`src/rtl/csr_pkg.sv`:
```
// Shared definitions for the CSR access unit: operation and state encodings,
// privilege levels and the fixed CSR address fields.
package csr_pkg;

    typedef enum logic [1:0] {
        OP_RSV = 2'b00,
        OP_RW  = 2'b01,
        OP_RS  = 2'b10,
        OP_RC  = 2'b11
    } csr_op_e;

    typedef enum logic [1:0] {
        ST_IDLE  = 2'b00,
        ST_PROBE = 2'b01,
        ST_WRITE = 2'b10,
        ST_RESP  = 2'b11
    } csr_state_e;

    localparam logic [1:0] PRIV_U = 2'b00;
    localparam logic [1:0] PRIV_S = 2'b01;
    localparam logic [1:0] PRIV_M = 2'b11;

    localparam int ADDR_RO_HI   = 11;
    localparam int ADDR_RO_LO   = 10;
    localparam int ADDR_PRIV_HI = 9;
    localparam int ADDR_PRIV_LO = 8;

    function automatic logic addr_is_ro(input logic [11:0] addr);
        return (addr[ADDR_RO_HI:ADDR_RO_LO] == 2'b11);
    endfunction

    function automatic logic priv_denied(input logic [11:0] addr, input logic [1:0] priv);
        return (addr[ADDR_PRIV_HI:ADDR_PRIV_LO] > priv);
    endfunction

endpackage

```
`src/rtl/csr_mask_gen.sv`:
```
// Translates a CSR operation and its operand into the set/clear masks
// driven on the CSR bus during the write cycle.
module csr_mask_gen
    import csr_pkg::*;
#(
    parameter int XLEN = 32
) (
    input  csr_op_e          op_i,
    input  logic [XLEN-1:0]  operand_i,
    output logic [XLEN-1:0]  set_o,
    output logic [XLEN-1:0]  clear_o
);

    // Mask selection per operation
    always_comb begin
        set_o   = {XLEN{1'b0}};
        clear_o = {XLEN{1'b0}};
        case (op_i)
            OP_RW: begin
                set_o   = operand_i;
                clear_o = ~operand_i;
            end
            OP_RS: begin
                set_o   = operand_i;
                clear_o = {XLEN{1'b0}};
            end
            OP_RC: begin
                set_o   = {XLEN{1'b0}};
                clear_o = operand_i;
            end
            default: begin
                set_o   = {XLEN{1'b0}};
                clear_o = {XLEN{1'b0}};
            end
        endcase
    end

endmodule

```
`src/rtl/csr_access_unit.sv`:
```
// CSR bus initiator: accepts one CSR instruction, probes the target CSR,
// checks legality, issues at most one set/clear write and returns the old value.
module csr_access_unit
    import csr_pkg::*;
#(
    parameter int XLEN        = 32,
    parameter int ACK_TIMEOUT = 4
) (
    input  logic             clk_i,
    input  logic             rst_i,
    input  logic             req_valid_i,
    output logic             req_ready_o,
    input  logic [1:0]       req_op_i,
    input  logic             req_imm_i,
    input  logic [11:0]      req_addr_i,
    input  logic [4:0]       req_rs1_idx_i,
    input  logic [XLEN-1:0]  req_rs1_data_i,
    input  logic [1:0]       priv_i,
    output logic             resp_valid_o,
    input  logic             resp_ready_i,
    output logic [XLEN-1:0]  resp_rdata_o,
    output logic             resp_illegal_o,
    output logic             csr_en_o,
    output logic [11:0]      csr_addr_o,
    output logic [XLEN-1:0]  csr_set_o,
    output logic [XLEN-1:0]  csr_clear_o,
    input  logic [XLEN-1:0]  csr_rdata_i,
    input  logic             csr_ack_i
);

    localparam int               CNT_W    = (ACK_TIMEOUT > 1) ? $clog2(ACK_TIMEOUT) : 1;
    localparam logic [CNT_W-1:0] CNT_LAST = CNT_W'(ACK_TIMEOUT - 1);

    csr_state_e        state_q, state_d;
    csr_op_e           op_q, op_d;
    logic [11:0]       addr_q, addr_d;
    logic [XLEN-1:0]   operand_q, operand_d;
    logic              wreq_q, wreq_d;
    logic [CNT_W-1:0]  cnt_q, cnt_d;
    logic [XLEN-1:0]   rdata_q, rdata_d;
    logic              illegal_q, illegal_d;
    logic [XLEN-1:0]   mask_set_s, mask_clear_s;

    csr_mask_gen #(.XLEN(XLEN)) u_mask_gen (
        .op_i      (op_q),
        .operand_i (operand_q),
        .set_o     (mask_set_s),
        .clear_o   (mask_clear_s)
    );

    // State and transaction registers
    always_ff @(posedge clk_i or negedge rst_i) begin
        if (!rst_i) begin
            state_q   <= ST_IDLE;
            op_q      <= OP_RSV;
            addr_q    <= 12'h000;
            operand_q <= {XLEN{1'b0}};
            wreq_q    <= 1'b0;
            cnt_q     <= {CNT_W{1'b0}};
            rdata_q   <= {XLEN{1'b0}};
            illegal_q <= 1'b0;
        end else begin
            state_q   <= state_d;
            op_q      <= op_d;
            addr_q    <= addr_d;
            operand_q <= operand_d;
            wreq_q    <= wreq_d;
            cnt_q     <= cnt_d;
            rdata_q   <= rdata_d;
            illegal_q <= illegal_d;
        end
    end

    // Next-state and captured-data logic
    always_comb begin
        state_d   = state_q;
        op_d      = op_q;
        addr_d    = addr_q;
        operand_d = operand_q;
        wreq_d    = wreq_q;
        cnt_d     = cnt_q;
        rdata_d   = rdata_q;
        illegal_d = illegal_q;
        case (state_q)
            ST_IDLE: begin
                if (req_valid_i) begin
                    op_d      = csr_op_e'(req_op_i);
                    addr_d    = req_addr_i;
                    operand_d = req_imm_i ? {{(XLEN-5){1'b0}}, req_rs1_idx_i} : req_rs1_data_i;
                    wreq_d    = (req_op_i == OP_RW) || (req_rs1_idx_i != 5'd0);
                    cnt_d     = {CNT_W{1'b0}};
                    rdata_d   = {XLEN{1'b0}};
                    // Reserved op or insufficient privilege fails before touching the bus
                    if ((req_op_i == OP_RSV) || priv_denied(req_addr_i, priv_i)) begin
                        illegal_d = 1'b1;
                        state_d   = ST_RESP;
                    end else begin
                        illegal_d = 1'b0;
                        state_d   = ST_PROBE;
                    end
                end else begin
                    state_d = ST_IDLE;
                end
            end
            ST_PROBE: begin
                if (csr_ack_i) begin
                    if (wreq_q && addr_is_ro(addr_q)) begin
                        illegal_d = 1'b1;
                        state_d   = ST_RESP;
                    end else begin
                        rdata_d = csr_rdata_i;
                        state_d = wreq_q ? ST_WRITE : ST_RESP;
                    end
                end else if (cnt_q == CNT_LAST) begin
                    illegal_d = 1'b1;
                    state_d   = ST_RESP;
                end else begin
                    cnt_d = cnt_q + {{(CNT_W-1){1'b0}}, 1'b1};
                end
            end
            ST_WRITE: begin
                state_d = ST_RESP;
            end
            ST_RESP: begin
                if (resp_ready_i) begin
                    state_d = ST_IDLE;
                end else begin
                    state_d = ST_RESP;
                end
            end
            default: begin
                state_d = ST_IDLE;
            end
        endcase
    end

    // Output decode from the current state
    always_comb begin
        req_ready_o    = 1'b0;
        resp_valid_o   = 1'b0;
        resp_rdata_o   = {XLEN{1'b0}};
        resp_illegal_o = 1'b0;
        csr_en_o       = 1'b0;
        csr_addr_o     = 12'h000;
        csr_set_o      = {XLEN{1'b0}};
        csr_clear_o    = {XLEN{1'b0}};
        case (state_q)
            ST_IDLE: begin
                req_ready_o = rst_i;
            end
            ST_PROBE: begin
                csr_en_o   = 1'b1;
                csr_addr_o = addr_q;
            end
            ST_WRITE: begin
                csr_en_o    = 1'b1;
                csr_addr_o  = addr_q;
                csr_set_o   = mask_set_s;
                csr_clear_o = mask_clear_s;
            end
            ST_RESP: begin
                resp_valid_o   = 1'b1;
                resp_rdata_o   = illegal_q ? {XLEN{1'b0}} : rdata_q;
                resp_illegal_o = illegal_q;
            end
            default: begin
                req_ready_o = 1'b0;
            end
        endcase
    end

endmodule
```
`config.mk`:
```
export PLATFORM = asap7
export DESIGN_NAME = csr_access_unit
export DESIGN_NICKNAME = d
export VERILOG_FILES = /design/src/rtl/csr_pkg.sv /design/src/rtl/csr_mask_gen.sv /design/src/rtl/csr_access_unit.sv
export SDC_FILE = /design/constraint.sdc
export NUM_CORES = 1
export LEC_CHECK = 0
export ABC_AREA = 1
export BUFFER_PORTS_ARGS = -buffer_cell BUFx2_ASAP7_75t_R
export CAP_MARGIN = 20
export CORE_MARGIN = 2.5
export CORE_UTILIZATION = 58
export CORNER = TC
export CTS_BUF_LIST = BUFx8_ASAP7_75t_R
export DETAILED_ROUTE_END_ITERATION = 12
export PLACE_DENSITY = 0.87
export SYNTH_ARGS = -nofsm -noshare
export SYNTH_HDL_FRONTEND = slang
export SYNTH_SLANG_ARGS = --single-unit
```
`constraint.sdc`:
```
# times in ps, capacitances in fF
create_clock -name clk_i -period 370 [get_ports clk_i]
set_input_delay 37 -clock clk_i [delete_from_list [all_inputs] [get_ports clk_i]]
set_output_delay 37 -clock clk_i [all_outputs]
set_load 2 [all_outputs]
```
### Word level (Yosys, flattened, before mapping)

Cells that the tools add are included.

| operators by class | value |
|---|---|
| $add $sub $neg | 1 |
| magnitude comparators | 1 |
| eq/ne operators | 16 |
| reduce and logical (&&, ||, !) cells | 13 |
| bitwise gates (word level) | 1 |
| multiplexer cells | 34 |

Operators by type and width:

| cell | count |
|---|---|
| $mux W32 | 9 |
| $pmux W32 S2 | 2 |
| $not A32 Y32 | 1 |
| $mux W2 | 8 |
| $eq A2 B2 Y1 const B | 6 |
| $mux W12 | 1 |
| $reduce_and A4 Y1 | 3 |
| $mux W1 | 11 |
| $ne A2 B2 Y1 const B | 5 |
| $pmux W2 S4 | 1 |
| $eq A2 B1 Y1 const B | 3 |
| $ne A3 B3 Y1 const B | 2 |
| $reduce_bool A5 Y1 | 1 |
| $logic_not A2 Y1 | 2 |
| $pmux W2 S2 | 1 |
| $reduce_or A2 Y1 | 2 |
| $add A2 B1 Y2 const B | 1 |
| $gt A2 B2 Y1 | 1 |
| $logic_or A1 B1 Y1 | 2 |
| $pmux W1 S2 | 1 |
| $reduce_and A2 Y1 | 1 |
| $reduce_bool A2 Y1 | 1 |
| $logic_and A1 B1 Y1 | 1 |

| storage, ports and cells | value |
|---|---|
| bits in registers | 84 |
| input port bits | 91 |
| logic and storage cells | 74 |
| output and inout bits | 112 |

### Longest topological paths before layout

Gate-level depths: netlist of run 1.

| logic depth | value |
|---|---|
| depth after elaboration | 5 |
| mapped depth | 8 |
| gate-level depth less buffers | 7 |

### By module

From an unflattened synthesis of run 1, not the netlist that was laid out.

| unflattened totals | value |
|---|---|
| cells, all modules | 813 |
| area, all modules | 96.068 µm² |

Modules (own cells, without submodules):

| module | instances | seq. area each (µm²) | area each (µm²) | cells each |
|---|---|---|---|---|
| csr_access_unit | 1 | 31.843 | 76.924 | 628 |
| csr_mask_gen | 1 | 0.000 | 19.144 | 185 |

### Worst setup path before layout of run 1

No wires, ideal clock.

| timing path | value |
|---|---|
| path type | flip-flop to output port |
| from | reg state_q[0] |
| to | out csr_clear_o[10] |
| stages on the path, launching flop included | 6 |
| setup slack | 128.8 ps |
| required time | 333.0 ps |
| buffers on the path | 1 |
| arrival | 204.2 ps |
| cells stage by stage | DFFASRHQNx1 INVx4 NOR2x2 BUFx2 OA21x2 OA21x2 |

| on the way | value |
|---|---|
| word-level cells in the longest chain between the ends | 2 |

Ends and longest elaborated chain:

| element | line | source |
|---|---|---|
| from (decl) | csr_access_unit.sv:34 | `csr_state_e state_q, state_d;` |
| from (signal assigned) | csr_access_unit.sv:63 | `state_q <= state_d;` |
| $eq A2 B2 Y1 | csr_access_unit.sv:147 | `case (state_q)` |
| $mux W32 | csr_access_unit.sv:147 |  |
| to (decl) | csr_access_unit.sv:26 | `output logic [XLEN-1:0] csr_clear_o,` |

Every way passes these cells.

### Worst setup path after layout of run 1

| timing path | value |
|---|---|
| from | reg state_q[0] |
| to | out csr_clear_o[23] |

The elaborated chain is that of the path after synthesis.

==> run metrics, run 1 <==
commonest cells after routing, fill and taps aside BUFx2 (202), DFFASRHQNx1 (84), TIEHIx1 (84); First-pass DRT Iterations 4; Synth cell types 27; Iteration-0 DRC Markers 250; WHS about 2.6 ps; Slew @ Worst Pin around 210 ps; Slew Viols, Final 0; CP Buf/Inv Count 3; synthesized area per cell ~0.13 um^2; fmax about 2.8 GHz; IO Pins slightly above 200; Resize count post-CTS 0; status finished clean; cell internal power dissipation between 0.0009 and 0.001 W; Final min period 353 ps; Worst Hold Class in -> reg; combinational share of power 55.6%; clock share of power 12.8%; die area roughly 270 um^2; crit path launch type flip-flop; CP Data Arrival Time 316 ps; core region area between 100 and 150 um^2; largest net degree at the start of global routing 85; post-route ant nets 0; via count between 6,000 and 7,000; slowest CP cell DFFASRHQNx1; max cap viols 0; clock tree sinks 84; drt drc 0; M3 WL post-DR a little over 900 um; Post-CTS Setup Repair Bufs 0; M2 WL approximately 570 um; CTS Hold Buffers Added 0; Die X-Extent ~17 um; # diodes 0; cts bufs inserted 9; critical path's top delay family buffers and inverters; first-pass GRT wire length around 3100 um; final setup vio count 0; worst-path cell chain INVx4, NOR2x2, BUFx3, OA21x2, OA21x2, BUFx2; chip height around 17 um; post-DR wirelength/cell 2.19 um; Tot GR Track Use a little under a tenth; num rows a little over 40; M4 WL ~350 um; CP max stage delay ~86 ps; Hold Violations, Final 0; Synth Register Bits 84; Post-Syn Area 77.1 um^2; area of the multi-input gates between 30 and 40 um^2; Root Buffer BUFx8; Seq. cell area around 32 um^2; CTS tree done; Fin Setup TNS 0 ps; switch share 44.2%; fraction of layout instances using a drive strength above 1 36.8%; LEAKAGE ~75 nW; critical path's most frequent cell OA21x2; H-tree levels 3; crit end category output port; Worst Skew 3.10 ps; Syn. warnings 1; Congestion Overflow GR 0; fin area a little under 100 um^2; period utilization 95.3%; crit-path max FO 32; PD cells roughly 17,000 nW/um^2; WL final approximately 2100 um; GPL Wtd Cong 0.565; vias per cell 6.51; Max Root-Sink Buffers 2; Clock Latency Late Sink around 54 ps; Rel. slew slack 35.0%; input/output buffers 202; switching power ~0.00072 W; nets@finish around 950; P&R area growth vs syn 25.9%; Clock Pin Slew Worst Setup and Hold Paths 17 ps; Initial Util 60.8%; RSZ-0062 raised after global routing false; vias in the first global route around 5,800; Worst EP required 333 ps; fillers between 600 and 700; area post-placement 94.5 um^2; dpl hpwl roughly 1600 um; Syn Inst Count slightly below 600; CP Class reg -> out; Max IR drop VDD roughly 6.4 mV; most common cell after layout, fill and taps aside BUFx2; Flop pwr share 31.6%; sequential share of the synthesized area 41.3%
-- power by group through the flow --
stage / sequential (W) / combinational, W / clock, W
floorplan: 0.000512 / 0.000784 / 0
CTS: 0.000521 / 0.000903 / 0.000210
finish: 0.000516 / 0.000910 / 0.000209
global route: 0.000523 / 0.000956 / 0.000218
global placement: 0.000522 / 0.000882 / 0
detailed placement: 0.000527 / 0.000900 / 0
-- cell families (layout without fill, tap and decap cells) --
group | count (synthesis) | after routing | synth area share [%]
flops | 84 | 84 | 41.3
other cells | 1 | 84 | 0.0568
simple gates | 211 | 211 | 25.1
buf+inv | 126 | 312 | 10.8
compound gates | 167 | 167 | 22.7
-- area by class of cell --
class	instances	share of cell area [%]
Multi-Input combinational cell	378	38.0
Sequential cell	84	32.8
Timing Repair Buffer	215	16.7
Inverter	82	3.79
Tie cell	84	3.79
Tap cell	82	2.46
Clock buffer	13	2.34
Clock inverter	2	0.105
-- worst paths after layout --
path | from | end | slack (ps) | cells after the start
min in group asynchronous | rst_i | addr_q[2]$_DFFE_PN0P_ | 3 | 2
max in group asynchronous | rst_i | rdata_q[7]$_DFFE_PN0P_ | 294 | 2
worst max-delay path | state_q[0]$_DFFE_PN0P_ | csr_clear_o[23] | 17 | 6
worst min register to register | cnt_q[1]$_DFFE_PN0P_ | cnt_q[1]$_DFFE_PN0P_ | 63 | 1
worst max register to register | state_q[0]$_DFFE_PN0P_ | rdata_q[7]$_DFFE_PN0P_ | 67 | 7
worst min-delay path | req_addr_i[11] | addr_q[11]$_DFFE_PN0P_ | 3 | 2
-- cell usage after synthesis --
cell type | number | area, um^2
OAI22x1 | 1 | 0.146
NOR2x2 | 2 | 0.292
NAND3x1 | 1 | 0.160
AND2x2 | 4 | 0.350
NAND2x2 | 9 | 1.31
OAI21x1 | 37 | 4.32
TIEHIx1 | 1 | 0.0437
NOR3x1 | 1 | 0.160
AND3x1 | 63 | 5.51
INVx4 | 1 | 0.0875
AO21x2 | 1 | 0.102
OA21x2 | 67 | 6.84
INVx1 | 79 | 3.46
AO21x1 | 47 | 4.11
BUFx6f | 7 | 1.02
BUFx4f | 1 | 0.117
AOI211x1 | 6 | 1.05
NOR2x1 | 72 | 6.30
DFFASRHQNx1 | 84 | 31.8
INVx2 | 1 | 0.0583
AND3x4 | 1 | 0.204
BUFx12f | 4 | 1.05
AOI21x1 | 8 | 0.933
INVx3 | 1 | 0.0729
NAND2x1 | 58 | 5.07
BUFx3 | 8 | 0.700
BUFx2 | 24 | 1.75
-- state kept, by name, summed over array words and instances (netlist names) --
name	flops
operand_q	32
rdata_q	32
addr_q	12
cnt_q	2
op_q	2
state_q	2
illegal_q	1
wreq_q	1
-- metrics by stage --
step,setup slack [ps],total power [W],utilization (%),cells
after global placement,66.8,0.00140,74.6,924
after detailed placement,58.8,0.00143,74.6,924
final,17.3,0.00164,76.6,940
after CTS,7.69,0.00163,76.4,939
after global routing,8.94,0.00170,76.6,940
after floorplan,129,0.00130,-,672
-- metal layers --
layer	up-vias	global-route usage, %	share of wire (%)
M3	504	17.3	45
M7	-	0	0
M6	0	0	0
M5	0	5.38	10
M2	3142	15.9	28
M4	146	6.00	17
M1	2328	-	-
Note: power is estimated with default switching activity, not from simulation.
==> run 2: changes to the inputs <==
Settings changed: ABC_AREA 1 to not set, CORE_UTILIZATION 58 to 57, PLACE_DENSITY 0.87 to 0.86.
==> run 2 against run 1 <==
Synthesized cell count shrank 7.1%; first-iteration DRC count shrank 42%; sequential share of layout area grew 1.1 points; area after synthesis shrank 4.0%; sequential power is essentially flat; hold slack lost 0.38 ps; cell count shrank 4.4%; maximum frequency grew 0.59%; flip-flop and latch count is the same; global-route usage shrank 0.32 points; final area shrank 3.1%; non-clock buffer count grew 1; critical endpoint is now csr_set_o[8]; largest cell class unchanged.
==> run metrics, run 2 <==
IO Pins 203 (unchanged); period utilization 94.8% (-0.56 points); H-tree levels 3 (unchanged); cells on worst reg2reg path 4 (-3); vias per cell 6.49 (-0.33%); M2 Resource Use GR 15.5% (-0.40 points); area leader, netlist DFFASRHQNx1; P&R area growth vs syn 27.1%; biggest regs operand_q: 32 flops, rdata_q: 32 flops, addr_q: 12 flops; Final min period 351 ps (-2.06 ps); synthesized area per cell 0.135 um^2 (+3.4%); Syn Inst Count 547 (-7.1%); Syn. warnings 1 (unchanged); Worst Hold Class in -> reg; Slew @ Worst Pin 155 ps (-52.9 ps); Worst Skew 4.15 ps (+1.05 ps); Synth area leaders DFFASRHQNx1 (43%), NOR2x1 (11%), AND3x1 (7.9%), XOR2x2 (6.9%), OAI21x1 (4.6%); busiest grt layer M3; status finished clean; max cap viols 0 (unchanged); crit path launch type flip-flop; GPL Wtd Cong 0.562 (-0.50%); drt drc 0 (unchanged); flop2flop setup slack 59 ps (-8 ps); Resize count post-CTS 0 (unchanged); post-route ant nets 0 (unchanged); CP Launch Point state_q[0]$_DFFE_PN0P_; Post-Syn Area 74.0 um^2 (-4.0%); M4 Use GR 5.18% (-0.82 points); largest net degree at the start of global routing 85 (unchanged); CTS Hold Buffers Added 0 (unchanged); WL final 1970 um (-4.2%); via count 5,834 (-4.7%); ys async rst share 100% (unchanged); Synth cell types 29 (+7.4%); chip height 16.4 um (-0.82%); sequential share of the synthesized area 43.1% (+1.7 points); final total power 0.00151 W (-8.0%); # diodes 0 (unchanged); Tot GR Track Use 8.68% (-0.32 points); most frequent cell after synthesis NOR2x1; CP Class reg -> out; worst r2r dst rdata_q[4]$_DFFE_PN0P_; commonest cells after routing, fill and taps aside BUFx2 (205), NOR2x1 (93), DFFASRHQNx1 (84), TIEHIx1 (84), INVx1 (75); cell count after placement 880 (-4.8%); first-pass GRT wire length 2960 um (-3.7%); fillers 614 (-4.7%); fraction of layout instances using a drive strength above 1 38.6% (+1.7 points); CTS tree done; core region area 126 um^2 (-0.94%); M3 global-route usage 16.7% (-0.65 points); Clock Pin Slew Worst Setup and Hold Paths 19 ps (+2 ps); fmax 2.85 GHz (+0.59%); crit end category output port; CP Capture Point csr_set_o[8]; RSZ-0062 raised after global routing false; die area 269 um^2 (-1.6%); Synth top area share 43.1% (+1.7 points); Final Instance Count excl. Fillers 899 (-4.4%); Slew Viols, Final 0 (unchanged); cts bufs inserted 9 (unchanged); final setup vio count 0 (unchanged); dpl hpwl 1560 um (-3.5%); Synth Register Bits 84 (unchanged); Fin Setup TNS 0 ps (unchanged); Rel. slew slack 51.5% (+17 points); PD cells 16,000 nW/um^2 (-5.0%); M4 WL 294 um (-16%); num rows 41 (unchanged); post-DR wirelength/cell 2.19 um (+0.14%); nets@finish 903 (-4.4%); Clock Latency Late Sink 55 ps (about the same); vias in the first global route 5,453 (-6.1%); Hold Violations, Final 0 (unchanged); crit-path max FO 32 (unchanged); WHS 2.19 ps (-0.383 ps); Max Root-Sink Buffers 2 (unchanged); Congestion Overflow GR 0 (unchanged); Worst EP required 333 ps (about the same); First-pass DRT Iterations 4 (unchanged); most common cell after layout, fill and taps aside BUFx2; M3 WL post-DR 899 um (-3.4%); clock tree sinks 84 (unchanged); Iteration-0 DRC Markers 145 (-42%); CP Data Arrival Time 314 ps (-2 ps); LEAKAGE 71.1 nW (-5.1%); Root Buffer BUFx8; Max IR drop VDD 5.39 mV (-16%); Initial Util 58.9% (-1.9 points); post-layout util 74.9% (-1.7 points); Die X-Extent 16.4 um (-0.82%); synth cell count leaders NOR2x1 (93), DFFASRHQNx1 (84), INVx1 (75); M2 WL 552 um (-2.8%); input/output buffers 202 (unchanged); Post-CTS Setup Repair Bufs 0 (unchanged); Synth Flop Type DFFASRHQNx1; worst r2r src state_q[0]$_DFFE_PN0P_
## run 2: layout make-up
class,instances,area (um^2),area share [%]
multi-input combinational,341,34.4,36.6
sequential,84,31.8,33.9
timing repair buffer,216,16.1,17.1
tie,84,3.67,3.91
inverter,76,3.38,3.60
tap,82,2.39,2.54
clock buffer,10,1.75,1.86
clock inverter,6,0.467,0.496
## run 2: logic make-up after synthesis
| family | share of synthesized area [%] |
|---|---|
| other | 0.0591 |
| XOR/XNOR | 7.39 |
| AND/OR/NAND/NOR | 24.8 |
| flip-flops | 43.1 |
| adder cells (fa/ha/maj) | 0.177 |
| AO/OA/AOI/OAI | 14.1 |
| buffers and inverters | 10.4 |
## run 2: routing by layer
layer	part of all wire, %	up-vias
M7	0	-
M6	0	0
M5	11	0
M4	15	155
M3	46	484
M2	28	3013
M1	-	2182
## run 2: worst min-delay path by stage
stage	startpoint	end	slack, ps	cells after the start
2_1_floorplan	rst_i	addr_q[0]$_DFFE_PN0P_	16	0
3_3_place_gp	cnt_q[1]$_DFFE_PN0P_	cnt_q[1]$_DFFE_PN0P_	60	1
3_5_place_dp	cnt_q[1]$_DFFE_PN0P_	cnt_q[1]$_DFFE_PN0P_	61	1
4_1_cts	req_addr_i[11]	addr_q[11]$_DFFE_PN0P_	1	2
5_1_grt	req_addr_i[0]	addr_q[0]$_DFFE_PN0P_	0.5	2
6_report	req_addr_i[0]	addr_q[0]$_DFFE_PN0P_	2	2
## run 2: worst max-delay path, stage by stage (launching register included)
cell and delay [ps]:
DFFASRHQNx1 101, INVx5 20, OR3x1 34, BUFx6f 28, NOR2x1 21, BUFx2 26
## run 2: power breakdown
| group | switching [W] | internal [W] |
|---|---|---|
| Sequential | 0.000116 | 0.000398 |
| Clock | 0.0000992 | 0.0000986 |
| Combinational | 0.000414 | 0.000380 |
| Total | 0.000629 | 0.000876 |
## run 2: stage by stage
stage / area (um^2) / worst slack [ps]
6_report: 94.0 / 19.3
5_1_grt: 94.0 / 13.4
4_1_cts: 93.8 / 33.0
3_5_place_dp: 91.6 / 66.9
3_3_place_gp: 91.6 / 74.9
2_1_floorplan: 77.6 / 118
==> run 3: changes to the inputs <==
==> constraint.sdc (replaced) <==
# times in ps, capacitances in fF
create_clock -name clk_i -period 370 [get_ports clk_i]
set_input_delay 18.5 -clock clk_i [delete_from_list [all_inputs] [get_ports clk_i]]
set_output_delay 18.5 -clock clk_i [all_outputs]
set_load 2 [all_outputs]
==> run 3 against run 2 <==
Maximum frequency down 1.1%; critical path depth unchanged; utilization is 4.4 points higher; flip-flop and latch count did not move; non-clock buffer count is 75 higher; register-to-register slack worse by 5 ps.
==> run metrics, run 3 (synthesis gave the netlist of run 2 again) <==
Max Root-Sink Buffers 2 (unchanged); Root Buffer BUFx8; IO Pins 203 (unchanged); post-DR wirelength/cell 2.18 um (-0.45%); CP Class reg -> out; M4 WL 296 um (+0.68%); H-tree levels 3 (unchanged); num rows 41 (unchanged); clock tree sinks 84 (unchanged); Max IR drop VDD 5.39 mV (+0.16%); Clock Latency Late Sink 54 ps (about the same); WL final 2130 um (+7.9%); crit end category output port; final setup vio count 0 (unchanged); vias in the first global route 5,865 (+7.6%); P&R area growth vs syn 34.5%; cts bufs inserted 9 (unchanged); PD cells 15,400 nW/um^2 (-4.0%); Worst Hold Class in -> reg; CP Data Arrival Time 336 ps (+22 ps); Rel. slew slack 55.3% (+3.8 points); vias per cell 6.49 (about the same); Worst Skew 3.28 ps (-0.876 ps); Initial Util 58.9% (unchanged); cells on worst reg2reg path 4 (unchanged); period utilization 95.8% (+1.0 points); input/output buffers 202 (unchanged); via count 6,318 (+8.3%); crit-path max FO 26 (-19%); drt drc 0 (unchanged); largest net degree at the start of global routing 85 (unchanged); post-layout util 79.3% (+4.4 points); fmax 2.82 GHz (-1.1%); Resize count post-CTS 0 (unchanged); Tot GR Track Use 9.25% (+0.56 points); CTS tree done; Fin Setup TNS 0 ps (unchanged); Die X-Extent 16.4 um (unchanged); die area 269 um^2 (unchanged); post-route ant nets 0 (unchanged); GPL Wtd Cong 0.565 (+0.59%); commonest cells after routing, fill and taps aside BUFx2 (279), NOR2x1 (93), DFFASRHQNx1 (84), TIEHIx1 (84), INVx1 (76); dpl hpwl 1590 um (+1.7%); RSZ-0062 raised after global routing false; most common cell after layout, fill and taps aside BUFx2; Post-CTS Setup Repair Bufs 0 (unchanged); nets@finish 978 (+8.3%); chip height 16.4 um (unchanged); M2 WL 593 um (+7.4%); core region area 126 um^2 (unchanged); Final min period 354 ps (+3.72 ps); Slew Viols, Final 0 (unchanged); First-pass DRT Iterations 3 (-1); Clock Pin Slew Worst Setup and Hold Paths 17 ps (-2 ps); CTS Hold Buffers Added 73 (+73); biggest regs operand_q: 32 flops, rdata_q: 32 flops, addr_q: 12 flops; # diodes 0 (unchanged); max cap viols 0 (unchanged); crit path launch type flip-flop; Slew @ Worst Pin 143 ps (-12.1 ps); Congestion Overflow GR 0 (unchanged); Worst EP required 352 ps (+18 ps); Iteration-0 DRC Markers 174 (+20%); fraction of layout instances using a drive strength above 1 43.6% (+5.1 points); M3 WL post-DR 1040 um (+16%); status finished clean; Hold Violations, Final 0 (unchanged); LEAKAGE 76.4 nW (+7.4%); first-pass GRT wire length 3160 um (+6.6%); worst hold stages 3 (+1)
[run 3: final cells by class]
cell class	count	area, um^2
clock buffers	11	1.92
clock inverters	5	0.321
fillers	606	26.0
inverters	76	3.38
multi-input cells	341	34.4
flip-flops and latches	84	31.8
well taps	82	2.39
tie cells	84	3.67
repair buffers	291	21.6
[run 3: final timing paths]
path | startpoint | end | slack (ps)
setup / recovery | state_q[0]$_DFFE_PN0P_ | csr_clear_o[2] | 16
hold / removal | req_addr_i[7] | addr_q[7]$_DFFE_PN0P_ | 2
setup reg to reg | state_q[0]$_DFFE_PN0P_ | rdata_q[12]$_DFFE_PN0P_ | 54
hold reg to reg | cnt_q[1]$_DFFE_PN0P_ | cnt_q[1]$_DFFE_PN0P_ | 62
max in group asynchronous | rst_i | rdata_q[17]$_DFFE_PN0P_ | 329
min in group asynchronous | rst_i | rdata_q[8]$_DFFE_PN0P_ | 7
[run 3: metal layers]
layer / track usage, % / up-vias
M2: 16.2 / 3280
M6: 0 / 0
M3: 19.6 / 553
M1: - / 2332
M7: 0 / -
M5: 4.86 / 4
M4: 4.65 / 149
[run 3: critical path, cell delays in order (launching register included)]
cell	delay (ps)
DFFASRHQNx1	101
INVx5	19
OR3x1	60
BUFx6f	43
NOR2x1	19
BUFx2	24
[run 3: through the flow]
stage                     worst slack, ps  hold WS (ps)  instance area [um^2]  power [W]  instances
after floorplan                       123         -2.66                  77.6    0.00118        630
after CTS                            17.2         0.417                  99.2    0.00153        970
after global placement               70.2          43.1                  91.6    0.00130        881
after detailed placement             62.9          43.5                  91.6    0.00132        881
after global routing                 4.24        0.0211                  99.5    0.00158        974
final                                15.6          2.30                  99.5    0.00153        974
[run 3: power breakdown]
part	total (W)	switching, W	internal (W)
logic	0.000815	0.000424	0.000391
registers	0.000517	0.000119	0.000398
clock network	0.000198	0.0000928	0.000105
total	0.00153	0.000635	0.000894
